==> src/rtl/multicore_io_scheduler_pkg.sv <==
// multicore_io_scheduler_pkg: phase encoding and default settings shared by the I/O scheduler files
package multicore_io_scheduler_pkg;
  typedef enum logic [1:0] {PH_INPUT = 2'd0, PH_OUTPUT = 2'd1, PH_FINISHED = 2'd2} phase_e;
  localparam int OPS_PER_CORE_DEF = 5;
  localparam logic [7:0] FINISH_PATTERN_DEF = 8'hA5;
endpackage

==> src/rtl/multicore_io_scheduler_if.sv <==
// multicore_io_scheduler_if: board pins and per-core buses around the I/O scheduler
// master = board/cores side (drives SW_pin, Done_core, Display_core), slave = scheduler side
interface multicore_io_scheduler_if #(
  parameter int NUM_CORES = 4,
  parameter int SW_W = 5,
  parameter int DISP_W = 8
);
  logic [SW_W-1:0] SW_pin;
  logic [NUM_CORES-1:0] Done_core;
  logic [NUM_CORES*DISP_W-1:0] Display_core;
  logic [NUM_CORES*SW_W-1:0] SW_core;
  logic [DISP_W-1:0] Display_pin;
  logic [2:0] Active_core;
  logic [1:0] Phase;
  logic [7:0] Ops_left;
  modport master (output SW_pin, Done_core, Display_core, input SW_core, Display_pin, Active_core, Phase, Ops_left);
  modport slave (input SW_pin, Done_core, Display_core, output SW_core, Display_pin, Active_core, Phase, Ops_left);
endinterface

==> src/rtl/multicore_io_scheduler_button_debouncer.sv <==
// button_debouncer: 2-flop sync, stability counter and one-cycle pulse on a debounced 1->0 edge
// Ports: Clock_pin, Resetn_pin (sync, active-low), btn_pin (raw button), press (registered pulse)
module button_debouncer #(
  parameter int DEBOUNCE_CYC = 16
) (
  input  logic Clock_pin,
  input  logic Resetn_pin,
  input  logic btn_pin,
  output logic press
);
  localparam int CW = $clog2(DEBOUNCE_CYC + 1);
  logic m, s, db;
  logic [CW-1:0] cnt;
  always_ff @(posedge Clock_pin) begin
    if (!Resetn_pin) begin
      m <= 1'b0;
      s <= 1'b0;
      db <= 1'b0;
      cnt <= '0;
      press <= 1'b0;
    end else begin
      m <= btn_pin;
      s <= m;
      press <= 1'b0;
      if (s == db) cnt <= '0;
      else if (cnt == CW'(DEBOUNCE_CYC - 1)) begin
        db <= s;
        cnt <= '0;
        press <= db & ~s;
      end else cnt <= cnt + 1'b1;
    end
  end
endmodule

==> src/rtl/multicore_io_scheduler.sv <==
// multicore_io_scheduler: shares one switch bank and LED display among cores, round-robin after all report done
// Ports: Clock_pin, Resetn_pin (sync, active-low), io (slave: SW_pin/Done_core/Display_core in; SW_core/Display_pin/Active_core/Phase/Ops_left out)
module multicore_io_scheduler
  import multicore_io_scheduler_pkg::*;
#(
  parameter int NUM_CORES = 4,
  parameter int OPS_PER_CORE = OPS_PER_CORE_DEF,
  parameter int SW_W = 5,
  parameter int DISP_W = 8,
  parameter int DEBOUNCE_CYC = 16,
  parameter logic [7:0] FINISH_PATTERN = FINISH_PATTERN_DEF
) (
  input logic Clock_pin,
  input logic Resetn_pin,
  multicore_io_scheduler_if.slave io
);
  logic [SW_W-1:0] sw_m, sw_s;
  logic [NUM_CORES-1:0] done_m, done_s;
  logic press, last;
  phase_e phase;
  button_debouncer #(.DEBOUNCE_CYC(DEBOUNCE_CYC)) u_btn (
    .Clock_pin(Clock_pin),
    .Resetn_pin(Resetn_pin),
    .btn_pin(io.SW_pin[0]),
    .press(press)
  );
  assign last = io.Active_core == 3'(NUM_CORES - 1);
  assign io.Phase = phase;
  always_ff @(posedge Clock_pin) begin
    if (!Resetn_pin) begin
      sw_m <= '0;
      sw_s <= '0;
      done_m <= '0;
      done_s <= '0;
      phase <= PH_INPUT;
      io.SW_core <= '0;
      io.Display_pin <= '0;
      io.Active_core <= '0;
      io.Ops_left <= 8'(OPS_PER_CORE);
    end else begin
      sw_m <= io.SW_pin;
      sw_s <= sw_m;
      done_m <= io.Done_core;
      done_s <= done_m;
      case (phase)
        PH_INPUT: begin
          io.SW_core <= {NUM_CORES{sw_s}};
          io.Display_pin <= io.Display_core[DISP_W-1:0];
          if (&done_s) begin
            phase <= PH_OUTPUT;
            io.Active_core <= '0;
            io.Ops_left <= 8'(OPS_PER_CORE);
          end
        end
        PH_OUTPUT: begin
          io.SW_core[io.Active_core*SW_W +: SW_W] <= sw_s;
          io.Display_pin <= io.Display_core[io.Active_core*DISP_W +: DISP_W];
          if (press && io.Ops_left != 8'd0) begin
            if (io.Ops_left > 8'd1) io.Ops_left <= io.Ops_left - 8'd1;
            else if (last) begin
              phase <= PH_FINISHED;
              io.Ops_left <= '0;
            end else begin
              io.Active_core <= io.Active_core + 3'd1;
              io.Ops_left <= 8'(OPS_PER_CORE);
            end
          end
        end
        default: begin
          io.Display_pin <= DISP_W'(FINISH_PATTERN);
          io.Ops_left <= '0;
        end
      endcase
    end
  end
endmodule

==> src/flat_wrapper.sv <==
// flat-port wrapper written by rule: the top's interface ports become plain ports
module multicore_io_scheduler_flat import multicore_io_scheduler_pkg::*;
#(
  parameter int NUM_CORES = 4,
  parameter int OPS_PER_CORE = OPS_PER_CORE_DEF,
  parameter int SW_W = 5,
  parameter int DISP_W = 8,
  parameter int DEBOUNCE_CYC = 16,
  parameter logic [7:0] FINISH_PATTERN = FINISH_PATTERN_DEF
)
  (Clock_pin, Resetn_pin, io_SW_pin, io_Done_core, io_Display_core, io_SW_core, io_Display_pin, io_Active_core, io_Phase, io_Ops_left);
  multicore_io_scheduler_if #(.NUM_CORES(NUM_CORES), .SW_W(SW_W), .DISP_W(DISP_W)) io_i ();
  input logic Clock_pin;
  input logic Resetn_pin;
  input wire logic [$bits(io_i.SW_pin)-1:0] io_SW_pin;
  input wire logic [$bits(io_i.Done_core)-1:0] io_Done_core;
  input wire logic [$bits(io_i.Display_core)-1:0] io_Display_core;
  output wire logic [$bits(io_i.SW_core)-1:0] io_SW_core;
  output wire logic [$bits(io_i.Display_pin)-1:0] io_Display_pin;
  output wire logic [$bits(io_i.Active_core)-1:0] io_Active_core;
  output wire logic [$bits(io_i.Phase)-1:0] io_Phase;
  output wire logic [$bits(io_i.Ops_left)-1:0] io_Ops_left;
  assign io_i.SW_pin = io_SW_pin;
  assign io_i.Done_core = io_Done_core;
  assign io_i.Display_core = io_Display_core;
  assign io_SW_core = io_i.SW_core;
  assign io_Display_pin = io_i.Display_pin;
  assign io_Active_core = io_i.Active_core;
  assign io_Phase = io_i.Phase;
  assign io_Ops_left = io_i.Ops_left;
  multicore_io_scheduler #(.NUM_CORES(NUM_CORES), .OPS_PER_CORE(OPS_PER_CORE), .SW_W(SW_W), .DISP_W(DISP_W), .DEBOUNCE_CYC(DEBOUNCE_CYC), .FINISH_PATTERN(FINISH_PATTERN)) u_core (.Clock_pin(Clock_pin), .Resetn_pin(Resetn_pin), .io(io_i));
endmodule
==> config.mk <==
export PLATFORM = ihp-sg13g2
export DESIGN_NAME = multicore_io_scheduler_flat
export DESIGN_NICKNAME = d
export VERILOG_FILES = /design/src/rtl/multicore_io_scheduler_pkg.sv /design/src/rtl/multicore_io_scheduler_if.sv /design/src/rtl/multicore_io_scheduler_button_debouncer.sv /design/src/rtl/multicore_io_scheduler.sv /design/src/flat_wrapper.sv
export SDC_FILE = /design/constraint.sdc
export NUM_CORES = 1
export LEC_CHECK = 0
export BUFFER_PORTS_ARGS = -buffer_cell sg13g2_buf_2
export CELL_PAD_IN_SITES_DETAIL_PLACEMENT = 1
export CELL_PAD_IN_SITES_GLOBAL_PLACEMENT = 1
export CORE_MARGIN = 24
export CORE_UTILIZATION = 43
export CTS_BUF_LIST = sg13g2_buf_4 sg13g2_buf_8 sg13g2_buf_16
export DETAILED_ROUTE_END_ITERATION = 10
export PLACE_DENSITY = 0.78
export SYNTH_ARGS = -nofsm -noshare
export SYNTH_HDL_FRONTEND = slang
export SYNTH_SLANG_ARGS = --single-unit
==> constraint.sdc <==
create_clock -name Clock_pin -period 1.8 [get_ports Clock_pin]
set_clock_uncertainty 0.2 [all_clocks]
set_input_delay 0.36 -clock Clock_pin [delete_from_list [all_inputs] [get_ports Clock_pin]]
set_output_delay 0.36 -clock Clock_pin [all_outputs]
set_load 0.1 [all_outputs]
==> ihp-sg13g2_excerpts/config.mk <==
# From ihp-sg13g2/config.mk (excerpt)
# A value set with ?= is a default, which the design's own settings replace.
export DONT_USE_CELLS += \
sg13g2_lgcp_1 \
sg13g2_sighold \
sg13g2_slgcp_1 \
sg13g2_dfrbp_2
export IO_PLACER_V ?= Metal2
export IO_PLACER_H ?= Metal3
export CORE_MARGIN ?= 17.5
export PLACE_DENSITY ?= 0.65
export MIN_ROUTING_LAYER    ?= Metal2
export MAX_ROUTING_LAYER    ?= Metal5
==> ihp-sg13g2_excerpts/tech.lef <==
# From ihp-sg13g2/lef/sg13g2_tech.lef (excerpt)
LAYER Metal2
  TYPE ROUTING ;
  DIRECTION VERTICAL ;
  PITCH 0.48 ;
  WIDTH 0.20 ;
END Metal2
LAYER Metal3
  TYPE ROUTING ;
  DIRECTION HORIZONTAL ;
  PITCH 0.42 ;
  WIDTH 0.20 ;
END Metal3
LAYER Metal4
  TYPE ROUTING ;
  DIRECTION VERTICAL ;
  PITCH 0.48 ;
  WIDTH 0.20 ;
END Metal4
LAYER Metal5
  TYPE ROUTING ;
  DIRECTION HORIZONTAL ;
  PITCH 0.42 ;
  WIDTH 0.20 ;
END Metal5
# From ihp-sg13g2/lef/sg13g2_stdcell.lef (excerpt)
SITE CoreSite
  CLASS CORE ;
  SIZE 0.48 BY 3.78 ;
END CoreSite
==> ihp-sg13g2_excerpts/setRC.tcl <==
# From ihp-sg13g2/setRC.tcl (excerpt)
# Resistance in kohm and capacitance in pF, per um of wire. Final timing uses extracted values instead.
set_layer_rc -layer Metal2 -resistance 2.53519E-03 -capacitance 1.69121E-04
set_layer_rc -layer Metal3 -resistance 1.54329E-03 -capacitance 1.82832E-04
set_layer_rc -layer Metal4 -resistance 6.31424E-04 -capacitance 1.66454E-04
set_layer_rc -layer Metal5 -resistance 6.84051E-04 -capacitance 8.57431E-05
set_wire_rc -signal -resistance 2.07259E-03 -capacitance 1.73072E-04
set_wire_rc -clock -resistance 2.48603E-03 -capacitance 1.44812E-04
==> ihp-sg13g2_excerpts/cells.lib <==
/* Parts of the Liberty data used for synthesis and timing (excerpt, values as in the source).
   Cells: for some kinds of gate, the type with the most total area after synthesis (run 1). Some
   cells of the worst setup path after synthesis (run 1) are included. Delay tables are given for
   some arcs of that path. Of an arc's conditions, only those that set its delay on the path are
   kept. The other tables are samples, cut to their first index points. Everything else is left out.
   */
/* ihp-sg13g2/lib/sg13g2_stdcell_typ_1p20V_25C.lib */
library (sg13g2_stdcell_typ_1p20V_25C) {
  delay_model : table_lookup;
  capacitive_load_unit (1,pf);
  leakage_power_unit : "1pW";
  time_unit : "1ns";
  voltage_unit : "1V";
  input_threshold_pct_fall : 50;
  input_threshold_pct_rise : 50;
  nom_temperature : 25;
  nom_voltage : 1.2;
  output_threshold_pct_fall : 50;
  output_threshold_pct_rise : 50;
  slew_lower_threshold_pct_fall : 20;
  slew_lower_threshold_pct_rise : 20;
  slew_upper_threshold_pct_fall : 80;
  slew_upper_threshold_pct_rise : 80;
  operating_conditions (sg13g2_stdcell_typ_1p20V_25C) {
    process : 1;
    temperature : 25;
    voltage : 1.2;
  }
  power_lut_template (POWER_7x7ds1) {
    variable_1 : input_transition_time;
    variable_2 : total_output_net_capacitance;
  }
  lu_table_template (TIMING_DELAY_7x7ds1) {
    variable_1 : input_net_transition;
    variable_2 : total_output_net_capacitance;
  }
  power_lut_template (passive_POWER_7x1ds1) {
    variable_1 : input_transition_time;
  }
  cell (sg13g2_a21oi_1) {
    area : 9.072;
    cell_leakage_power : 114.477;
    pin (Y) {
      direction : "output";
      function : "!((A1*A2)+B1)";
      internal_power () {
        related_pin : "B1";
        rise_power (POWER_7x7ds1) {
          index_1 ("0.0186, 0.0966, 0.174");
          index_2 ("0.001, 0.0234");
          values ( \
            "0.00220478, 0.00264468", \
            "0.00214634, 0.00240001", \
            "0.00229774, 0.00232475" \
          );
        }
      }
    }
    pin (A1) {
      direction : "input";
      capacitance : 0.00301392;
    }
    pin (A2) {
      direction : "input";
      capacitance : 0.00304949;
    }
    pin (B1) {
      direction : "input";
      capacitance : 0.00287829;
    }
  }
  cell (sg13g2_a221oi_1) {
    area : 14.5152;
    pin (Y) {
      direction : "output";
      function : "!((A1*A2)+(B1*B2)+C1)";
      timing () {
        related_pin : "B1";
        timing_sense : negative_unate;
        timing_type : combinational;
        when : "(A1 * !A2 * B2 * !C1)";
        cell_rise (TIMING_DELAY_7x7ds1) {
          index_1 ("0.0186, 0.0966, 0.174, 0.3294, 0.6408, 1.263, 2.5074");
          index_2 ("0.001, 0.0234, 0.039, 0.0648, 0.108, 0.18, 0.3");
          values ( \
            "0.0954356, 0.296232, 0.433787, 0.660945, 1.04095, 1.67418, 2.72955", \
            "0.122105, 0.32595, 0.464102, 0.691878, 1.0722, 1.70558, 2.76193", \
            "0.141586, 0.351917, 0.490416, 0.718543, 1.0994, 1.73289, 2.78956", \
            "0.169938, 0.40228, 0.54362, 0.772564, 1.15366, 1.78748, 2.84372", \
            "0.207464, 0.48954, 0.64349, 0.881386, 1.26593, 1.90095, 2.95675", \
            "0.254606, 0.618826, 0.801697, 1.06937, 1.4767, 2.12261, 3.17955", \
            "0.323366, 0.80188, 1.03714, 1.36095, 1.83484, 2.5348, 3.6255" \
          );
        }
      }
    }
    pin (A1) {
      direction : "input";
      capacitance : 0.00296655;
    }
    pin (A2) {
      direction : "input";
      capacitance : 0.00300247;
    }
    pin (B1) {
      direction : "input";
      capacitance : 0.00292453;
    }
    pin (B2) {
      direction : "input";
      capacitance : 0.00302059;
    }
    pin (C1) {
      direction : "input";
      capacitance : 0.0028559;
    }
  }
  cell (sg13g2_and2_1) {
    area : 9.072;
    cell_leakage_power : 137.61;
    pin (X) {
      direction : "output";
      function : "(A*B)";
    }
    pin (A) {
      direction : "input";
      capacitance : 0.00254256;
    }
    pin (B) {
      direction : "input";
      capacitance : 0.00253612;
    }
  }
  cell (sg13g2_buf_1) {
    area : 7.2576;
    pin (X) {
      direction : "output";
      function : "A";
      timing () {
        related_pin : "A";
        timing_sense : positive_unate;
        timing_type : combinational;
        cell_rise (TIMING_DELAY_7x7ds1) {
          index_1 ("0.0186, 0.0966, 0.174, 0.3294, 0.6408, 1.263, 2.5074");
          index_2 ("0.001, 0.0234, 0.039, 0.0648, 0.108, 0.18, 0.3");
          values ( \
            "0.0497009, 0.115315, 0.158891, 0.230819, 0.350969, 0.551218, 0.884669", \
            "0.0829743, 0.149228, 0.192875, 0.26469, 0.385024, 0.585176, 0.91895", \
            "0.103788, 0.170779, 0.214343, 0.286279, 0.406452, 0.606907, 0.940268", \
            "0.132908, 0.202704, 0.246186, 0.317797, 0.437829, 0.63809, 0.971759", \
            "0.172056, 0.249008, 0.292117, 0.363637, 0.483223, 0.683356, 1.01661", \
            "0.224761, 0.315172, 0.358203, 0.429152, 0.5489, 0.747993, 1.08054", \
            "0.295565, 0.406667, 0.45348, 0.525325, 0.64542, 0.845755, 1.1786" \
          );
        }
      }
    }
    pin (A) {
      direction : "input";
      capacitance : 0.00226339;
    }
  }
  cell (sg13g2_dfrbpq_1) {
    area : 48.9888;
    cell_leakage_power : 510.516;
    pin (Q) {
      direction : "output";
      function : "IQ";
    }
    pin (CLK) {
      direction : "input";
      capacitance : 0.00276968;
      internal_power () {
        rise_power (passive_POWER_7x1ds1) {
          index_1 ("0.0186, 0.0966, 0.174");
          values ( \
            "0.0110468, 0.0106605, 0.0106869" \
          );
        }
      }
    }
    pin (D) {
      direction : "input";
      capacitance : 0.00141962;
    }
    pin (RESET_B) {
      direction : "input";
      capacitance : 0.00508666;
    }
    ff (IQ,IQN) {
      clear : "RESET_B'";
      clocked_on : "CLK";
      next_state : "D";
    }
  }
  cell (sg13g2_nand2_1) {
    area : 7.2576;
    cell_leakage_power : 81.2456;
    pin (Y) {
      direction : "output";
      function : "!(A*B)";
    }
    pin (A) {
      direction : "input";
      capacitance : 0.00288593;
    }
    pin (B) {
      direction : "input";
      capacitance : 0.00297812;
    }
  }
  cell (sg13g2_nor2_1) {
    area : 7.2576;
    pin (Y) {
      direction : "output";
      function : "!(A+B)";
      timing () {
        related_pin : "B";
        timing_sense : negative_unate;
        timing_type : combinational;
        cell_fall (TIMING_DELAY_7x7ds1) {
          index_1 ("0.0186, 0.0966, 0.174, 0.3294, 0.6408, 1.263, 2.5074");
          index_2 ("0.001, 0.0234, 0.039, 0.0648, 0.108, 0.18, 0.3");
          values ( \
            "0.0219387, 0.0737406, 0.108211, 0.165142, 0.260506, 0.419373, 0.68405", \
            "0.0431965, 0.119781, 0.157191, 0.215366, 0.310773, 0.469518, 0.734276", \
            "0.0545436, 0.154157, 0.198188, 0.261703, 0.359724, 0.518755, 0.783124", \
            "0.0688692, 0.205559, 0.262306, 0.339533, 0.449556, 0.615191, 0.880689", \
            "0.0873237, 0.280785, 0.358076, 0.459941, 0.597672, 0.790102, 1.0737", \
            "0.10902, 0.384406, 0.495475, 0.63532, 0.822689, 1.06863, 1.40788", \
            "0.131103, 0.515321, 0.67762, 0.882984, 1.14255, 1.48329, 1.92656" \
          );
        }
      }
    }
    pin (A) {
      direction : "input";
      capacitance : 0.00304068;
    }
    pin (B) {
      direction : "input";
      capacitance : 0.00291906;
    }
  }
}
# Word-level counts from Yosys, hierarchy flattened
# Cells that the tools add are included.
# word_totals
output_inout_bits	41
ff_bits	68
wordCells	66
# classes
n_lt_le_gt_ge	1
shifts	3
mux	18
n_eq_ne	9
n_reduce_logical	11
bitwise	5
multipliers	1
add_sub_neg	4
# op_table
cell	count
$pmux 20 s2	1
$neg 6->34	1
$shift 5x34->20 const A	1
$shiftx 5x34->20	1
$pmux 8 s2	2
$shiftx 32x7->8	1
$mux 8	3
$bwmux 20	1
$mux 3	5
$reduce_and 5->1	2
$gt 8x1->1 const B	1
$mux 2	4
$reduce_bool 8->1	1
$sub 8x1->8 const B	1
$mul 3x3->6 const B	1
$ne 2x1->1 const B	3
$pmux 3 s2	1
$reduce_or 3->1	2
$add 5x1->5 const B	1
$eq 5x4->1 const B	1
$ne 2x2->1 const B	2
$not 1->1	4
$pmux 2 s2	1
$reduce_and 2->1	2
9 further kinds	9

# Depth between registers and ports, before layout
# Gate-level depths: netlist (run 1).
# logic_depth
depth_word	5
depth_mapped	7
depth_no_buf	5

# Cells and area by module
# Synthesis (run 1) repeated with hierarchy kept, for this count alone.
# hier_totals
hier_cells	304
area_unflattened_um2	5704.2
# by_module_without_submodules
mod	instances	cells_per_inst	area_per_inst_um2
multicore_io_scheduler	1	273	5034.7
button_debouncer	1	31	669.5

# Worst setup path after synthesis (run 1)
# No wires, ideal clock.
# synth_timing
path_type	register to register
startpoint	register, netlist name u_core.io.Active_core[0]
endpoint	register, netlist name u_core.io.Display_pin[7]
t_arrival_ps	1293
path_buffers	2
stages_incl_launch_ff	6
slack_ps	183
required_time_ps	1476
cell_sequence	dfrbpq_1 -> buf_2 -> buf_1 -> mux4_1 -> a221oi_1 -> nor2_1
# synth_via
elab_chain_cells	2
# synth_lines
element	line	source
$shiftx 32x7->8	multicore_io_scheduler.sv:57	io.Display_pin <= io.Display_core[io.Active_core*DISP_W +: DISP_W];
$pmux 8 s2	multicore_io_scheduler.sv:45	case (phase)
# No other way between the ends.
# A chain may end at the register's enable or synchronous reset.

# Worst setup path in the final report (run 1)
# layout_timing
startpoint	register, netlist name u_core.io.Active_core[1]
endpoint	output port io_Active_core[1]
# layout_lines
element	line	source
end, declared	flat_wrapper.sv:20	output wire logic [$bits(io_i.Active_core)-1:0] io_Active_core;
# No word-level cell between the ends.

# Use of the excerpt's cells after synthesis (run 1)
# synth_cell_usage
lib_cell	count	area_um2
dfrbpq_1	66	3233.3
a21oi_1	34	308.4
and2_1	25	226.8
nand2_1	29	210.5
nor2_1	20	145.2
buf_1	12	87.1
a221oi_1	4	58.1
types not in the excerpt (27)	117	1411.4
all cells	307	5680.7

# Slew, load and delay along the worst setup path after synthesis (run 1)
# No wires, ideal clock.
# synth_path_start
path_type	register to register
launch_clock_arrival_ns	0.0000
# synth_path_arcs
lib_cell	pins	edge_in_out	input_slew_ns	fanout	load_cap_pF	arc_delay_ns
dfrbpq_1	CLK->Q	rise->rise	0.0000	2	0.1027	0.4325
buf_2	A->X	rise->rise	0.4209	9	0.0466	0.2464
buf_1	A->X	rise->rise	0.1094	10	0.0355	0.1865
mux4_1	S0->X	rise->fall	0.1526	1	0.0029	0.2597
a221oi_1	B1->Y	fall->rise	0.0396	1	0.0030	0.1206
nor2_1	B->Y	rise->fall	0.1136	1	0.0014	0.0473
# synth_path_end
t_arrival_ns	1.2929
required_time_ns	1.4763
slack_ns	0.1834

==> results of run 1 <==
-- cell type report --
type	count	area [um^2]
fill	780	4422
sequential	66	3233
multi-input combinational	218	2263
timing repair buffer	133	1341
clock buffer	17	740.3
tie	66	479.0
clock inverter	14	76.20
inverter	4	21.77
-- Yosys cell counts (all sizes together), types with 2 or more instances --
master	number	area, um^2
a21o	2	25.40
a21oi	35	323.0
a221oi	4	58.06
a22oi	6	65.09
and2	25	226.8
and4	2	29.03
buf	18	156.0
dfrbpq	66	3233
inv	4	21.77
mux2	10	181.4
mux4	4	152.4
nand2	29	210.5
nand2b	17	154.2
nand3	3	27.22
nand3b	4	50.80
nand4	7	76.20
nor2	20	145.2
nor2b	3	27.22
nor3	14	134.3
nor4	5	76.20
o21ai	17	154.2
or2	2	18.14
or3	2	27.22
or4	2	29.03
xor2	3	43.55
-- power by group --
part | total (mW) | internal, mW | switching [mW]
Sequential | 2.03 | 2.02 | 0.0118
Combinational | 0.217 | 0.0826 | 0.135
Clock | 1.92 | 1.38 | 0.539
-- worst max-delay path by stage --
stage / end / slack, ns / cells past startpoint
2_1_floorplan: u_core.io.Display_pin[7] / 0.18 / 5
3_3_place_gp: u_core.io.SW_core[4] / 0.38 / 7
3_5_place_dp: u_core.io.SW_core[15] / 0.33 / 6
4_1_cts: io_Active_core[0] / 0.02 / 3
5_1_grt: io_Active_core[1] / 0.005 / 2
6_report: io_Active_core[1] / 0.09 / 2
-- worst reg2reg max path, stage delays in order, from the launching register on --
cell,delay [ns]
dfrbpq_1,0.23
buf_1,0.14
nand3b_1,0.21
a21oi_1,0.22
buf_1,0.20
nand2b_1,0.11
a21oi_1,0.06
-- cell usage in the layout (no fill, tap or decap), types with 7 or more instances in the layout --
cell	count
buf_2	84
dfrbpq_1	66
tiehi	66
a21oi_1	34
nand2_1	29
and2_1	25
buf_1	25
dlygate4sd3_1	22
nor2_1	20
inv_1	18
nand2b_1	17
o21ai_1	17
buf_16	16
nor3_1	13
mux2_1	10
nand4_1	7
-- metal layers --
metal,part of all wire,up-vias,global-route usage
Metal5,0.0027,-,0
Metal4,0.016,3,0
Metal3,0.38,52,0.1016
Metal1,-,1480,-
Metal2,0.60,1295,0.2054
-- state kept, by name, indices dropped and copies added, names as in the netlist --
register               flops
u_core.io.Display_pin      8
u_core.sw_s                5
u_core.done_m              4
u_core.io.Active_core      3
u_core.io.Ops_left         8
u_core.sw_m                5
u_core.u_btn.db            1
u_core.io.SW_core         20
u_core.u_btn.cnt           5
u_core.io.Phase            2
u_core.done_s              4
u_core.u_btn.press         1
-- cell families (layout without fill, tap and decap cells) --
kind of cell,count (synthesis),after routing,synth area share
DFF,66,66,0.5692
AOI/OAI and AO/OA,64,64,0.1102
other,1,66,0.001278
xor gates and xnor gates,4,4,0.01022
and+or+nand+nor,136,136,0.2191
buffers and inverters,22,168,0.03130
muxes,14,14,0.05877
-- repair_timing --
item	4_1_cts	5_1_grt
endpoints found under the setup margin	2	2
pin swaps	0	0
gates resized for setup	3	3
setup buffers	0	0
hold endpoints to repair	21	0
hold buffers	22	0
==> results.sh, run 1 <==
export IMPL_period_share=0.9509
export IMPL_worstHoldPathType="register to register"
export IMPL_maxCapViolations=0
export IMPL_antenna_found_initial=0
export IMPL_core_area_mm2=0.01258
export IMPL_cp_arrival_ns=1.15
export IMPL_start_util=0.4517
export IMPL_num_antenna_cells=0
export IMPL_htreeDepth=4
export IMPL_violations="max-fanout violations"
export IMPL_insertion_delay_ns=0.45
export IMPL_synth_main_ff_cell="dfrbpq_1"
export IMPL_die_w_um=162.9
export IMPL_grt_max_degree=17
export IMPL_first_pass_iters=5
export IMPL_status="finished with violations"
export IMPL_reg2reg_slack_ns=0.29
export IMPL_crit_fanout=7
export IMPL_synth_seq_area_share=0.5692
export IMPL_worstReg2RegEnd="u_core.io.SW_core[15]"
export IMPL_drt_initial_drc_count=156
export IMPL_io_buffers=83
export IMPL_fin_setup_tns_ns=0
export IMPL_power_mw=4.165
export IMPL_cp_startpoint="u_core.io.Active_core[1]"
export IMPL_start_kind="register"
export IMPL_dieArea_mm2=0.02655
export IMPL_wl_metal4_um=229
export IMPL_cts_max_path_buffers=2
export IMPL_fmax_mhz=584.3
export IMPL_grt_pass1_vias=3028
export IMPL_stdcell_area_mm2=0.008154
export IMPL_dr_wl_metal3_um=5231
export IMPL_synthCells=307
export IMPL_io_pins=84
export IMPL_worstPathRequired_ns=1.24
export IMPL_placed_area_mm2=0.006953
export IMPL_stdcell_count=518
export IMPL_rows=29
export IMPL_yosys_warnings=1
export IMPL_syn_area_per_cell_um2=18.50
export IMPL_whs_endpoint="u_core.done_s[1]"
export IMPL_setup_viol=0
export IMPL_post_drt_wl_per_cell_um=26.85
export IMPL_worstReg2RegStart="u_core.io.Active_core[2]"
export IMPL_finalNetCount=549
export IMPL_fin_ws_ns=0.08846
export IMPL_hold_ws_ns=0.06078
export IMPL_clkTransAtPathRegs_ns=0.03
export IMPL_viasPerCell=5.463
export IMPL_grt_first_pass_wirelength_um=21480
export IMPL_worstSetupPathType="register to primary output"
export IMPL_place_ws_ns=0.3289
export IMPL_place_gp_congestion=0.5687
export IMPL_peakVddDrop_mv=5.818
export IMPL_dp_cells=465
export IMPL_min_from="u_core.done_m[1]"
export IMPL_reg2regPathDepth=6
export IMPL_cts_buffers_inserted=17
export IMPL_holdPathStages=1
export IMPL_cp_num_buf_inv=2
export IMPL_wl_metal2_um=8411
export IMPL_grt_total_usage=0.07377
export IMPL_worstMarginPinSlew_ns=0.3286
export IMPL_root_buffer="buf_4"
export IMPL_drt_wl_total_um=13910
export IMPL_drv_fanout=1
export IMPL_fin_util=0.6484
export IMPL_final_hold_viol_count=0
export IMPL_ant_nets=0
export IMPL_cts_num_sinks=66
export IMPL_p_leak_nw=285.2
export IMPL_yosys_cell_types_count=34
export IMPL_relSlewSlack=0.8690
export IMPL_cp_cell_sequence="buf_1 -> buf_2"
export IMPL_nWellTaps=0
export IMPL_drive_above_1_share=0.2085
export IMPL_max_stage_delay_ns=0.26
export IMPL_gr_total_overflow=0
export IMPL_ys_ff_latch=66
export IMPL_drcViolationCount=0
export IMPL_slew_violations=0
export IMPL_rsz0062_at_grt="false"
export IMPL_crit_family="buffers and inverters"
export IMPL_vias=2830
export IMPL_fin_crit_ns=1.712
export IMPL_areaGrowthSynthToFinish_pct=43.53
export IMPL_cts_tree="built"
export IMPL_dp_hpwl_um=10090
export IMPL_crit_path_top_delay_cell="buf_2"
export IMPL_end_kind="primary output"
export IMPL_die_h_um=162.9
export IMPL_syn_cell_area_mm2=0.005681
export IMPL_cellPowerDensity_mw_per_mm2=510.8
No activity file was read; power rests on OpenSTA's default activity.
==> inputs of run 2 (changes only) <==
--- a/config.mk
+++ b/config.mk
@@ -8,6 +8,7 @@
 export BUFFER_PORTS_ARGS = -buffer_cell sg13g2_buf_2
 export CELL_PAD_IN_SITES_DETAIL_PLACEMENT = 1
 export CELL_PAD_IN_SITES_GLOBAL_PLACEMENT = 1
+export CORE_ASPECT_RATIO = 0.5
 export CORE_MARGIN = 24
 export CORE_UTILIZATION = 43
 export CTS_BUF_LIST = sg13g2_buf_4 sg13g2_buf_8 sg13g2_buf_16
==> run 2 against run 1 <==
The run still ends with max-fanout violations unresolved. Fmax grew 7.6%. Count of clock-buffer cells in the layout is the same. Utilization is 0.59 points lower. Clock power hardly changed. Sequential power about the same. Non-clock buffer count is 17 lower. Via count shrank 1.8%. Sequential share of layout area rose by 1.4 points. First-iteration DRC count decreased by 15%. Largest power group unchanged.
==> results.sh, run 2 (synthesis results as in run 1) <==
export IMPL_vias=2779
export IMPL_htreeDepth=4
export IMPL_whs_endpoint="u_core.done_m[0]"
export IMPL_cp_cell_sequence="buf_1 -> nor3_1 -> and2_1 -> nor4_1 -> nand2_1 -> a21oi_1"
export IMPL_slew_violations=0
export IMPL_dieArea_mm2=0.02722
export IMPL_cp_arrival_ns=1.54
export IMPL_first_pass_iters=4
export IMPL_nWellTaps=0
export IMPL_mostFrequentLayoutCells="buf_2, dfrbpq_1, tiehi"
export IMPL_ant_nets=0
export IMPL_die_h_um=129.3
export IMPL_maxCapViolations=0
export IMPL_place_gp_congestion=0.5748
export IMPL_top_register="u_core.io.SW_core"
export IMPL_final_hold_viol_count=0
export IMPL_drcViolationCount=0
export IMPL_status="finished with violations"
export IMPL_start_util=0.4632
export IMPL_stdcell_count=501
export IMPL_io_pins=84
export IMPL_reg_top3="u_core.io.SW_core x20, u_core.io.Display_pin x8, u_core.io.Ops_left x8"
export IMPL_finalNetCount=532
export IMPL_max_stage_delay_ns=0.33
export IMPL_num_antenna_cells=0
export IMPL_cts_setup_buffers=0
export IMPL_drv_fanout=1
export IMPL_areaGrowthSynthToFinish_pct=38.71
export IMPL_post_cts_resized=0
export IMPL_fin_crit_ns=1.590
export IMPL_fmax_mhz=628.7
export IMPL_cts_num_sinks=66
export IMPL_reg2regPathDepth=6
export IMPL_crit_family="simple AND/OR/NAND/NOR gates"
export IMPL_grt_pass1_vias=3018
export IMPL_clkTransAtPathRegs_ns=0.03
export IMPL_period_share=0.8836
export IMPL_crit_path_top_delay_cell="nor4_1"
export IMPL_drt_wl_total_um=13760
export IMPL_largest_register_ffs=20
export IMPL_reg2reg_slack_ns=0.21
export IMPL_start_kind="register"
export IMPL_dp_cells=463
export IMPL_insertion_delay_ns=0.29
export IMPL_worstReg2RegEnd="u_core.io.Ops_left[6]"
export IMPL_dp_hpwl_um=10510
export IMPL_min_from="io_Done_core[0]"
export IMPL_fin_setup_tns_ns=0
export IMPL_peakVddDrop_mv=11.04
export IMPL_crit_fanout=8
export IMPL_gr_total_overflow=0
export IMPL_io_buffers=83
export IMPL_rsz0062_at_grt="false"
export IMPL_grt_total_usage=0.06984
export IMPL_cp_startpoint="u_core.io.Ops_left[1]"
export IMPL_cp_num_buf_inv=1
export IMPL_grt_first_pass_wirelength_um=21330
export IMPL_worstHoldPathType="input port to register"
export IMPL_setup_viol=0
export IMPL_cts_buffers_inserted=17
export IMPL_viasPerCell=5.547
export IMPL_worstSetupPathType="register to register"
export IMPL_worstPathRequired_ns=1.75
export IMPL_violations="max-fanout violations"
export IMPL_worstMarginPinSlew_ns=0.3366
export IMPL_worstReg2RegStart="u_core.io.Ops_left[1]"
export IMPL_drt_initial_drc_count=132
export IMPL_p_leak_nw=274.5
export IMPL_die_w_um=210.6
export IMPL_end_kind="register"
export IMPL_cellPowerDensity_mw_per_mm2=524.3
export IMPL_grt_max_degree=17
export IMPL_rows=20
export IMPL_relSlewSlack=0.8658
export IMPL_drive_above_1_share=0.2116
export IMPL_root_buffer="buf_8"
export IMPL_core_area_mm2=0.01227
export IMPL_fillers=784
export IMPL_antenna_found_initial=0
export IMPL_cts_max_path_buffers=2
export IMPL_holdBufCountCts=7
export IMPL_final_common_cell="buf_2"
export IMPL_post_drt_wl_per_cell_um=27.47
export IMPL_holdPathStages=2
export IMPL_cts_tree="built"
run 2: cell types whose count changed in the layout (fill, tap and decap cells not counted):
cell | before | now
dlygate4sd3_1 | 22 | 7
buf_4 | 2 | 0
run 2: through the flow:
| stage | cell area, um^2 | setup slack [ns] | hold WS [ns] | util | total power [mW] |
|---|---|---|---|---|---|
| CTS | 7880 | 0.2459 | 0.0005643 | 0.6425 | 4.171 |
| detailed placement | 6940 | 0.3247 | 0.05356 | 0.5658 | 2.231 |
| global route | 7880 | 0.07195 | 0.01028 | 0.6425 | 4.256 |
| floorplan | 6153 | 0.1833 | 0.04903 | - | 2.167 |
| global placement | 6940 | 0.3761 | 0.05136 | 0.5658 | 2.227 |
| finish | 7880 | 0.2095 | 0.02584 | 0.6425 | 4.131 |
run 2: worst max-delay path by stage:
stage / end / slack [ns] / cells past startpoint
finish: u_core.io.Ops_left[6] / 0.21 / 6
global route: u_core.io.Ops_left[6] / 0.07 / 6
CTS: io_Active_core[1] / 0.25 / 2
detailed placement: u_core.io.Ops_left[6] / 0.32 / 6
global placement: u_core.io.Ops_left[5] / 0.38 / 6
floorplan: u_core.io.Display_pin[7] / 0.18 / 5
run 2: worst register-to-register path: cells and delay by family (launching register included):
kind | cells | stage delay [ns]
AOI/OAI and AO/OA | 1 | 0.11
buffers and inverters | 1 | 0.17
DFF | 1 | 0.22
and+or+nand+nor | 4 | 0.75
run 2: power by group:
part	total, mW	internal [mW]	switching [mW]
Clock	1.90	1.35	0.553
Combinational	0.194	0.0649	0.129
Sequential	2.03	2.02	0.0121
Total	4.13	3.44	0.694
run 2: layout make-up:
type                    count  area [um^2]  share of cell area
flip-flops and latches     66         3233              0.4103
clock buffers              17        749.3             0.09510
clock inverters            14        76.20            0.009671
repair buffers            116         1058              0.1342
tie cells                  66        479.0             0.06079
inverters                   4        21.77            0.002763
multi-input cells         218         2263              0.2871
run 2: layer usage:
metal | routed length (um) | GRT usage
Metal4 | 251 | 0
Metal3 | 5815 | 0.1048
Metal5 | 0 | 0
Metal2 | 7698 | 0.1858
==> inputs of run 3 (changes only) <==
--- a/config.mk
+++ b/config.mk
@@ -10,10 +10,10 @@
 export CELL_PAD_IN_SITES_GLOBAL_PLACEMENT = 1
 export CORE_ASPECT_RATIO = 0.5
 export CORE_MARGIN = 24
-export CORE_UTILIZATION = 43
+export CORE_UTILIZATION = 35
 export CTS_BUF_LIST = sg13g2_buf_4 sg13g2_buf_8 sg13g2_buf_16
 export DETAILED_ROUTE_END_ITERATION = 10
-export PLACE_DENSITY = 0.78
+export PLACE_DENSITY = 0.64
 export SYNTH_ARGS = -nofsm -noshare
 export SYNTH_HDL_FRONTEND = slang
 export SYNTH_SLANG_ARGS = --single-unit
==> run 3 against run 2 <==
The run still ends with max-fanout violations unresolved. Cell count shrank 0.80%. Combinational power shrank 4%. Utilization shrank 14 points. First-iteration DRC count grew 15%. Sequential share of layout area grew 0.35 points. Fmax grew 5.4%. Sequential cell count is the same. Routed wire length shrank 4.4%. Highest routed layer unchanged.
==> results.sh, run 3 (synthesis results as in run 1) <==
export IMPL_status="finished with violations"
export IMPL_violations="max-fanout violations"
export IMPL_start_util=0.3630
export IMPL_dieArea_mm2=0.03151
export IMPL_mostFrequentLayoutCells="buf_2, dfrbpq_1, tiehi"
export IMPL_dp_hpwl_um=10410
export IMPL_first_pass_iters=4
export IMPL_rows=23
export IMPL_ant_nets=0
export IMPL_fin_util=0.4992
export IMPL_place_gp_congestion=0.5516
export IMPL_cts_buffers_inserted=17
export IMPL_worstMarginPinSlew_ns=0.3128
export IMPL_io_pins=84
export IMPL_place_ws_ns=0.3221
export IMPL_start_kind="register"
export IMPL_power_mw=4.113
export IMPL_insertion_delay_ns=0.29
export IMPL_clkTransAtPathRegs_ns=0.03
export IMPL_gr_total_overflow=0
export IMPL_grt_pass1_vias=2957
export IMPL_slew_violations=0
export IMPL_htreeDepth=4
export IMPL_peakVddDrop_mv=5.483
export IMPL_finalNetCount=528
export IMPL_drcViolationCount=0
export IMPL_grt_first_pass_wirelength_um=20250
export IMPL_top_register="u_core.io.SW_core"
export IMPL_grt_total_usage=0.05650
export IMPL_core_area_mm2=0.01565
export IMPL_worstPathRequired_ns=1.24
export IMPL_post_drt_wl_per_cell_um=26.47
export IMPL_reg_top3="u_core.io.SW_core x20, u_core.io.Display_pin x8, u_core.io.Ops_left x8"
export IMPL_rsz0062_at_grt="false"
export IMPL_cts_max_path_buffers=2
export IMPL_drv_fanout=1
export IMPL_areaGrowthSynthToFinish_pct=37.53
export IMPL_regArea_mm2=0.003233
export IMPL_fin_crit_ns=1.508
export IMPL_grt_max_degree=17
export IMPL_vias=2661
export IMPL_multi_input_area_mm2=0.002263
export IMPL_crit_fanout=7
export IMPL_maxCapViolations=0
export IMPL_cts_setup_buffers=0
export IMPL_cts_num_sinks=66
export IMPL_io_buffers=83
export IMPL_period_share=0.8380
export IMPL_end_kind="primary output"
export IMPL_cellPowerDensity_mw_per_mm2=526.5
export IMPL_placed_area_mm2=0.006938
export IMPL_final_hold_viol_count=0
export IMPL_cts_tree="built"
export IMPL_viasPerCell=5.354
export IMPL_drt_initial_drc_count=152
export IMPL_relSlewSlack=0.8753
export IMPL_nWellTaps=0
export IMPL_cp_arrival_ns=0.95
export IMPL_drt_wl_total_um=13150
export IMPL_root_buffer="buf_8"
export IMPL_setup_viol=0
export IMPL_final_common_cell="buf_2"
export IMPL_worstSetupPathType="register to primary output"
export IMPL_antenna_found_initial=0
export IMPL_num_antenna_cells=0
export IMPL_fillers=1056
export IMPL_die_w_um=228.2
export IMPL_worstHoldPathType="input port to register"
export IMPL_fmax_mhz=662.9
export IMPL_fin_setup_tns_ns=0
export IMPL_stdcell_area_mm2=0.007813
export IMPL_p_leak_nw=492.3
export IMPL_fin_ws_ns=0.2916
export IMPL_largest_register_ffs=20
export IMPL_die_h_um=138.1
export IMPL_drive_above_1_share=0.2113
run 3: changes by cell type in the layout (fill, tap and decap cells not counted), sizes merged:
cell / change
dlygate4sd3: -4
run 3: timing repair:
item	4_1_cts	5_1_grt
hold buffers	2	1
hold endpoints to repair	2	1
resized for setup	0	0
endpoints found under the setup margin	0	0
run 3: where the power goes:
group,switching (mW),total [mW],internal [mW]
Combinational,0.126,0.187,0.0602
Sequential,0.0121,2.03,2.02
Clock,0.542,1.89,1.35
Total,0.681,4.11,3.43
run 3: cell type report:
cell class / count / area share
clock inverter: 14 / 0.009754
sequential: 66 / 0.4138
multi-input combinational: 218 / 0.2896
inverter: 4 / 0.002787
clock buffer: 17 / 0.09591
timing repair buffer: 112 / 0.1268
tie: 66 / 0.06131
run 3: final timing paths:
path                           endpoint  slack, ns  cells past startpoint                     start
setup / recovery      io_Active_core[1]       0.29                      2  u_core.io.Active_core[1]
hold / removal           u_core.sw_m[0]       0.03                      2              io_SW_pin[0]
setup reg to reg  u_core.io.Ops_left[5]       0.30                      6     u_core.io.Ops_left[1]
hold reg to reg        u_core.done_s[3]       0.06                      1          u_core.done_m[3]
run 3: per-layer routing:
metal / track usage / vias to the layer above / wire length, um
Metal2: 0.1443 / 1189 / 7597
Metal5: 0 / - / 0
Metal1: - / 1442 / -
Metal4: 0 / 0 / 123
Metal3: 0.08754 / 30 / 5433
run 3: stage by stage:
step / hold slack (ns) / cells
floorplan: 0.04903 / 372
global placement: 0.05120 / 463
detailed placement: 0.05511 / 463
finish: 0.02581 / 497
global route: 0.004007 / 497
CTS: 0.0002299 / 496
run 3: worst max-delay path, cell delays in order, from the launching register on:
cell and delay [ns]:
dfrbpq_1 0.21, buf_1 0.19, buf_2 0.27
